--- config.mk ---
export PLATFORM = asap7
export DESIGN_NAME = sync_fifo_flags
export DESIGN_NICKNAME = d
export VERILOG_FILES = /design/src/rtl/sync_fifo_flags.sv
export SDC_FILE = /design/constraint.sdc
export NUM_CORES = 1
export LEC_CHECK = 0
export ABC_AREA = 1
export BUFFER_PORTS_ARGS = -buffer_cell BUFx2_ASAP7_75t_R
export CORE_ASPECT_RATIO = 0.7
export CORE_UTILIZATION = 60
export CORNER = BC
export DETAILED_ROUTE_END_ITERATION = 8
export PLACE_DENSITY = 0.8
export SLEW_MARGIN = 20
export SYNTH_ARGS = -nofsm -noshare
export SYNTH_HDL_FRONTEND = slang
export SYNTH_SLANG_ARGS = --single-unit
export TNS_END_PERCENT = 10
--- constraint.sdc ---
# times in ps, capacitances in fF
create_clock -name clk -period 270 [get_ports clk]
set_input_delay 27 -clock clk [delete_from_list [all_inputs] [get_ports clk]]
set_output_delay 27 -clock clk [all_outputs]
set_load 2 [all_outputs]
--- src/rtl/sync_fifo_flags.sv ---
// sync_fifo_flags: single-clock FIFO with arbitrary depth, occupancy count, threshold flags,
// overflow/underflow pulses and selectable first-word-fall-through read.
module sync_fifo_flags #(
    parameter int D_WIDTH  = 8,
    parameter int DEPTH    = 16,
    parameter int AF_LEVEL = 14,
    parameter int AE_LEVEL = 2,
    parameter int FWFT     = 0,
    localparam int A_W     = $clog2(DEPTH),
    localparam int C_W     = $clog2(DEPTH + 1)
) (
    input  logic               clk,
    input  logic               rst,
    input  logic               wr_en,
    input  logic [D_WIDTH-1:0] data_in,
    input  logic               rd_en,
    output logic [D_WIDTH-1:0] data_out,
    output logic               fifo_full,
    output logic               fifo_empty,
    output logic               almost_full,
    output logic               almost_empty,
    output logic [C_W-1:0]     count,
    output logic               overflow,
    output logic               underflow
);
    localparam logic [A_W-1:0] LAST   = A_W'(DEPTH - 1);
    localparam logic [C_W-1:0] FULL_C = C_W'(DEPTH);
    localparam logic [C_W-1:0] AF_C   = C_W'(AF_LEVEL);
    localparam logic [C_W-1:0] AE_C   = C_W'(AE_LEVEL);
    logic [D_WIDTH-1:0] mem [DEPTH];
    logic [A_W-1:0]     wr_ptr, rd_ptr;
    logic               wr_acc, rd_acc;
    // Status is decoded from the registered count only, so no input reaches a flag combinationally.
    assign fifo_full    = count == FULL_C;
    assign fifo_empty   = count == '0;
    assign almost_full  = count >= AF_C;
    assign almost_empty = count <= AE_C;
    assign wr_acc       = wr_en & ~fifo_full;
    assign rd_acc       = rd_en & ~fifo_empty;
    always_ff @(posedge clk)
        if (wr_acc & ~rst) mem[wr_ptr] <= data_in;
    always_ff @(posedge clk) begin
        if (rst) begin
            wr_ptr    <= '0;
            rd_ptr    <= '0;
            count     <= '0;
            overflow  <= 1'b0;
            underflow <= 1'b0;
        end else begin
            if (wr_acc) wr_ptr <= wr_ptr == LAST ? '0 : wr_ptr + A_W'(1);
            if (rd_acc) rd_ptr <= rd_ptr == LAST ? '0 : rd_ptr + A_W'(1);
            if (wr_acc != rd_acc) count <= wr_acc ? count + C_W'(1) : count - C_W'(1);
            overflow  <= wr_en & fifo_full;
            underflow <= rd_en & fifo_empty;
        end
    end
    if (FWFT != 0) begin : g_fwft
        assign data_out = mem[rd_ptr];
    end else begin : g_std
        always_ff @(posedge clk)
            if (rst) data_out <= '0;
            else if (rd_acc) data_out <= mem[rd_ptr];
    end
endmodule
**Word-level counts from Yosys, hierarchy flattened**

Memories as Yosys holds them, arrays and structs flattened. A register that Yosys moved wholly into a read port is not among the register bits.
Cells that the tools add are included.

- Input bits: 12
- Flip-flop bits (word level): 15
- Memories: 1
- Output and inout port bits: 19
- Logic and storage cells: 30
- Memory bits (writable): 128

- Add/sub/neg operators: 4
- Reductions and logical operators: 1
- Magnitude comparators: 2
- Muxes and demuxes: 5
- Equality and inequality tests: 4
- Bitwise gates (word level): 8

Memories:

| memory | words | bits a word | rd ports | clocked after memory_dff | wr ports | line | RTL |
|---|---|---|---|---|---|---|---|
| mem | 16 | 8 | 1 | 1 | 1 | 30 | `logic [D_WIDTH-1:0] mem [DEPTH];` |

Operators with widths:

| cell | number |
|---|---|
| 4-bit by 1-bit adder with 4-bit output (second input constant) | 2 |
| 4-bit equality test (second input constant) | 2 |
| 4-bit two-way mux | 2 |
| 5-bit by 1-bit adder with 5-bit output (second input constant) | 1 |
| 1-bit AND | 5 |
| 5-bit equality test (second input constant) | 1 |
| 5-bit by 4-bit greater-or-equal comparator with 1-bit output (second input constant) | 1 |
| 5-bit by 2-bit <= comparator with 1-bit output (second input constant) | 1 |
| 5-bit zero test | 1 |
| 5-bit two-way mux | 1 |
| 5-bit by 1-bit subtractor with 5-bit output (second input constant) | 1 |
| 1-bit inverter | 3 |
| 1-bit two-way mux | 2 |
| 1-bit != test | 1 |

**Logic depth before layout (Yosys ltp)**

- Depth in word-level cells: 6
- Depth in mapped cells: 11
- Depth with buffers taken out: 9

**Least setup slack after synthesis**

OpenSTA, ideal clock, no wires.

- Path type: flip-flop to flip-flop
- Start: register count[2]
- End: memory mem[12][5]
- Path buffers: 1
- Path slack: 46.5 ps
- Data arrival time: 208.4 ps
- Stages on the path, launching flop included: 9
- Library setup time: 15.1 ps
- Cell sequence: DFFHQNx1 -> NAND2x2 -> INVx1 -> AOI21x1 -> AND4x2 -> NAND2x2 -> BUFx6f -> NAND2x1 -> OA21x2

- Word-level cells in the longest chain between the ends: 6

Ends and longest elaborated chain:

| what | line | RTL |
|---|---|---|
| from (decl) | 22 | `output logic [C_W-1:0] count,` |
| from (signal assigned) | 52 | `if (wr_acc != rd_acc) count <= wr_acc ? count + C_W'(1) : count - C_W'(1);` |
| 5-bit equality test | 34 | `assign fifo_full = count == FULL_C;` |
| 1-bit inverter | 38 | `assign wr_acc = wr_en & ~fifo_full;` |
| 1-bit AND | 38 |  |
| 1-bit AND | 41 | `if (wr_acc & ~rst) mem[wr_ptr] <= data_in;` |
| 1-bit two-way mux | 41 |  |
| 1-bit two-way mux (not written as such) | 41 |  |
| to (decl) | 30 |  |

Every way passes these cells.

**Final worst setup path**

- Start: register count[3]
- End: memory mem[13][5]

Same word-level chain as after synthesis.

==> impl_results.rst <==
.. list-table::
   :header-rows: 1

   * - Metric
     - Value
   * - Port Buffer Count
     - 30
   * - Floorplan row count
     - 40
   * - Result of the run
     - finished clean
   * - Synthesized net count
     - 820
   * - Maximum clock rate
     - approximately 4.1 GHz
   * - Routability congestion estimate
     - 0.5806
   * - DP Area
     - 106.3 um2
   * - First-pass GRT wire length
     - around 3.4 mm
   * - Antenna Violating Nets Remaining
     - 0
   * - Clock insertion delay at the later pin of the skew report
     - roughly 64 ps
   * - Final-layout setup total negative slack
     - 0 ps
   * - Post-synth design cell area
     - ~100 um2
   * - Number of top-level pins
     - 31
   * - Sequential share of the synthesized area
     - 0.4224
   * - Total power consumption of the routed design
     - approximately 3200 uW
   * - Pin count of the biggest net entering global routing
     - 35
   * - Non-filler cells in the finished layout
     - about 930
   * - Sum of overflow across all layers after global routing
     - 0
   * - Period utilisation layout
     - 0.8979
   * - Syn avg cell area
     - between 0.1 and 0.15 um2
   * - Static power due to leakage
     - 0.07590 uW
   * - Peak supply drop
     - 15410 uV
   * - # Post-CTS Setup Buffers
     - 0
   * - Antenna diode instance count
     - 0
   * - Vias in the first global route
     - roughly 6500
   * - Worst-Margin Slew
     - roughly 120 ps
   * - Placeable core region
     - 169.7 um2
   * - Synth warn
     - 1
   * - Classification of the worst setup path
     - register to register
   * - Die Y
     - roughly 13 um
   * - Maximum count of clock buffers along a single path
     - 2
   * - Worst Setup Start Kind
     - register
   * - Time the worst path needs with I/O delays and setup
     - roughly 240 ps
   * - Master cell of the clock root buffer
     - BUFx4_ASAP7_75t_R
   * - Pwr Density
     - roughly 28000 nW/um2
   * - # DRC
     - 0
   * - Total wire length after detailed routing
     - between 2 and 2.5 mm
   * - Post-route cell area
     - 113.7 um2
   * - Worst min-delay path category
     - input port to register
   * - Count of different cell masters after synthesis
     - 24
   * - Unrepaired setup endpoints after global routing
     - no
   * - CP required
     - between 300 and 400 ps
   * - Worst Path Arrival
     - 300 ps
   * - M2 WL
     - 853 um
   * - Biggest fanout along the worst timing path
     - 15
   * - M4 wire len
     - ~250 um
   * - Max_slew headroom
     - 0.6180
   * - Clock sink count
     - 151
   * - Final-layout worst hold slack
     - approximately 0.77 ps
   * - Count of TritonRoute iterations in the first routing pass
     - 4
   * - Die Width
     - 17.75 um
   * - Number of maximum-capacitance constraint violations
     - 0
   * - Vias per Instance
     - between 7 and 8
   * - Drt wl/cell
     - ~2.3 um
   * - Number of instances in the synthesized netlist
     - 808
   * - NumNets Final
     - between 800 and 900
   * - Initial core utilization
     - 0.6142
   * - Length of routed M3 wiring
     - a little under 1 mm
   * - Vias
     - 7128
   * - H-tree depth
     - 4
   * - CTS tree
     - built
   * - Post-route clock skew
     - approximately 4.5 ps
   * - Number of hold-slack violations in the final timing report
     - 0
   * - Starting DRC count in detailed routing
     - between 90 and 100
   * - Crit path capture type
     - register
   * - Area growth from synthesis to final layout
     - 9.079%
   * - Proportion of layout cells with a drive suffix above 1
     - 0.3154
   * - All-layer global routing usage
     - 0.1157
   * - Half-perimeter wire length after detailed placement
     - 1.444 mm
   * - CTS buffer count
     - 17
   * - Final max-slew violation count
     - 0
   * - CTS clock-pin slew for the worst setup and hold paths
     - 13 ps
   * - Area of the die
     - 231.3 um2
   * - Endpoints failing setup
     - 0
   * - Dpl cells
     - just under 900
   * - Number of flip-flops and latches in the synthesized netlist
     - about 150
## cell type report
class                      instances  area (um2)
fill                             859       56.02
multi-input combinational        540       52.95
sequential                       151       44.03
clock buffer                      28       5.992
timing repair buffer              64       5.074
inverter                          66       2.916
tap                               80       2.333
clock inverter                     4      0.3937
## worst max-delay path, cell delays in order, from the launching register on
cell and delay [ps]:
DFFHQNx1_ASAP7_75t_R 53, NAND2x2_ASAP7_75t_R 22, INVx1_ASAP7_75t_R 14, AOI21x1_ASAP7_75t_R 22, AND3x1_ASAP7_75t_R 36, NAND2x1_ASAP7_75t_R 42
BUFx3_ASAP7_75t_R 28, OA21x2_ASAP7_75t_R 17
## registers in the layout, summed over array words and instances, names as in the netlist
register   count
data_out       8
rd_ptr         4
mem          128
count          5
underflow      1
wr_ptr         4
overflow       1
## placed cells by master (no fill, tap or decap)
cell,instances
BUFx6f_ASAP7_75t_R,2
NAND3x1_ASAP7_75t_R,1
AO21x1_ASAP7_75t_R,89
OA22x2_ASAP7_75t_R,6
BUFx4_ASAP7_75t_R,1
BUFx24_ASAP7_75t_R,2
INVx6_ASAP7_75t_R,1
BUFx3_ASAP7_75t_R,18
AOI21x1_ASAP7_75t_R,46
INVx1_ASAP7_75t_R,64
AO221x1_ASAP7_75t_R,10
DFFHQNx1_ASAP7_75t_R,151
AND4x2_ASAP7_75t_R,1
INVx2_ASAP7_75t_R,2
AND2x2_ASAP7_75t_R,6
OAI21x1_ASAP7_75t_R,15
OA211x2_ASAP7_75t_R,2
BUFx10_ASAP7_75t_R,16
OA21x2_ASAP7_75t_R,143
OR2x2_ASAP7_75t_R,1
INVx5_ASAP7_75t_R,2
BUFx4f_ASAP7_75t_R,3
NAND2x1_ASAP7_75t_R,128
BUFx12_ASAP7_75t_R,6
AND3x1_ASAP7_75t_R,10
MAJx2_ASAP7_75t_R,1
NAND2x2_ASAP7_75t_R,6
XOR2x2_ASAP7_75t_R,5
BUFx2_ASAP7_75t_R,44
INVx3_ASAP7_75t_R,1
NOR2x1_ASAP7_75t_R,70
## cells by family after synthesis
group                      count (synthesis)  synth area share
AOI/OAI and AO/OA                        311            0.3076
and+or+nand+nor                          223            0.1915
buffers and inverters                    117           0.06952
DFF                                      151            0.4224
xor gates and xnor gates                   5          0.007693
adders and majority gates                  1          0.001259
## path summary, 6_finish.rpt
path	slack, ps	endpoint	cells after the start	start
hold reg to reg	45	mem[12][4]	2	mem[12][4]
hold / removal	0.8	mem[12][4]	2	data_in[4]
setup reg to reg	28	mem[13][5]	7	count[3]
setup / recovery	28	mem[13][5]	7	count[3]
## synth_stat cells (all sizes together)
cell type	n	area [um2]
MAJ	1	0.1312
OA21	143	14.59
AO221	10	1.458
AND4	1	0.1166
XOR2	5	0.8019
OR2	1	0.08748
AO21	89	7.786
AOI21	46	5.365
AND2	6	0.5249
DFFHQN	151	44.03
OA22	6	0.8748
AND3	10	0.8748
INV	66	2.916
NOR2	70	6.124
NAND3	1	0.1604
OAI21	15	1.750
NAND2	134	12.07
BUF	51	4.330
OA211	2	0.2333
## layer usage
metal / vias to the layer above / track usage
M1: 2735 / -
M2: 3898 / 0.2847
M3: 445 / 0.2222
M4: 46 / 0.02896
M5: 2 / 0.03006
M6: 2 / 0
M7: - / 0
## what timing repair did
item                                    4_1_cts  5_1_grt
hold buffers                                 14        0
endpoints found under the hold margin        62        0
endpoints found under the setup margin        0        0
gates resized for setup                       0        0
## report_power, final
group          switching, uW  internal, uW
clock                    348           633
combinational            515           500
sequential               117          1090
## through the flow
step | util | worst slack, ps
2_1_floorplan | - | 46.55
3_5_place_dp | 0.6263 | 30.50
3_3_place_gp | 0.6263 | 34.57
5_1_grt | 0.6699 | 19.47
6_report | 0.6699 | 27.56
4_1_cts | 0.6699 | 32.62
(Power assumes the default switching activity.)
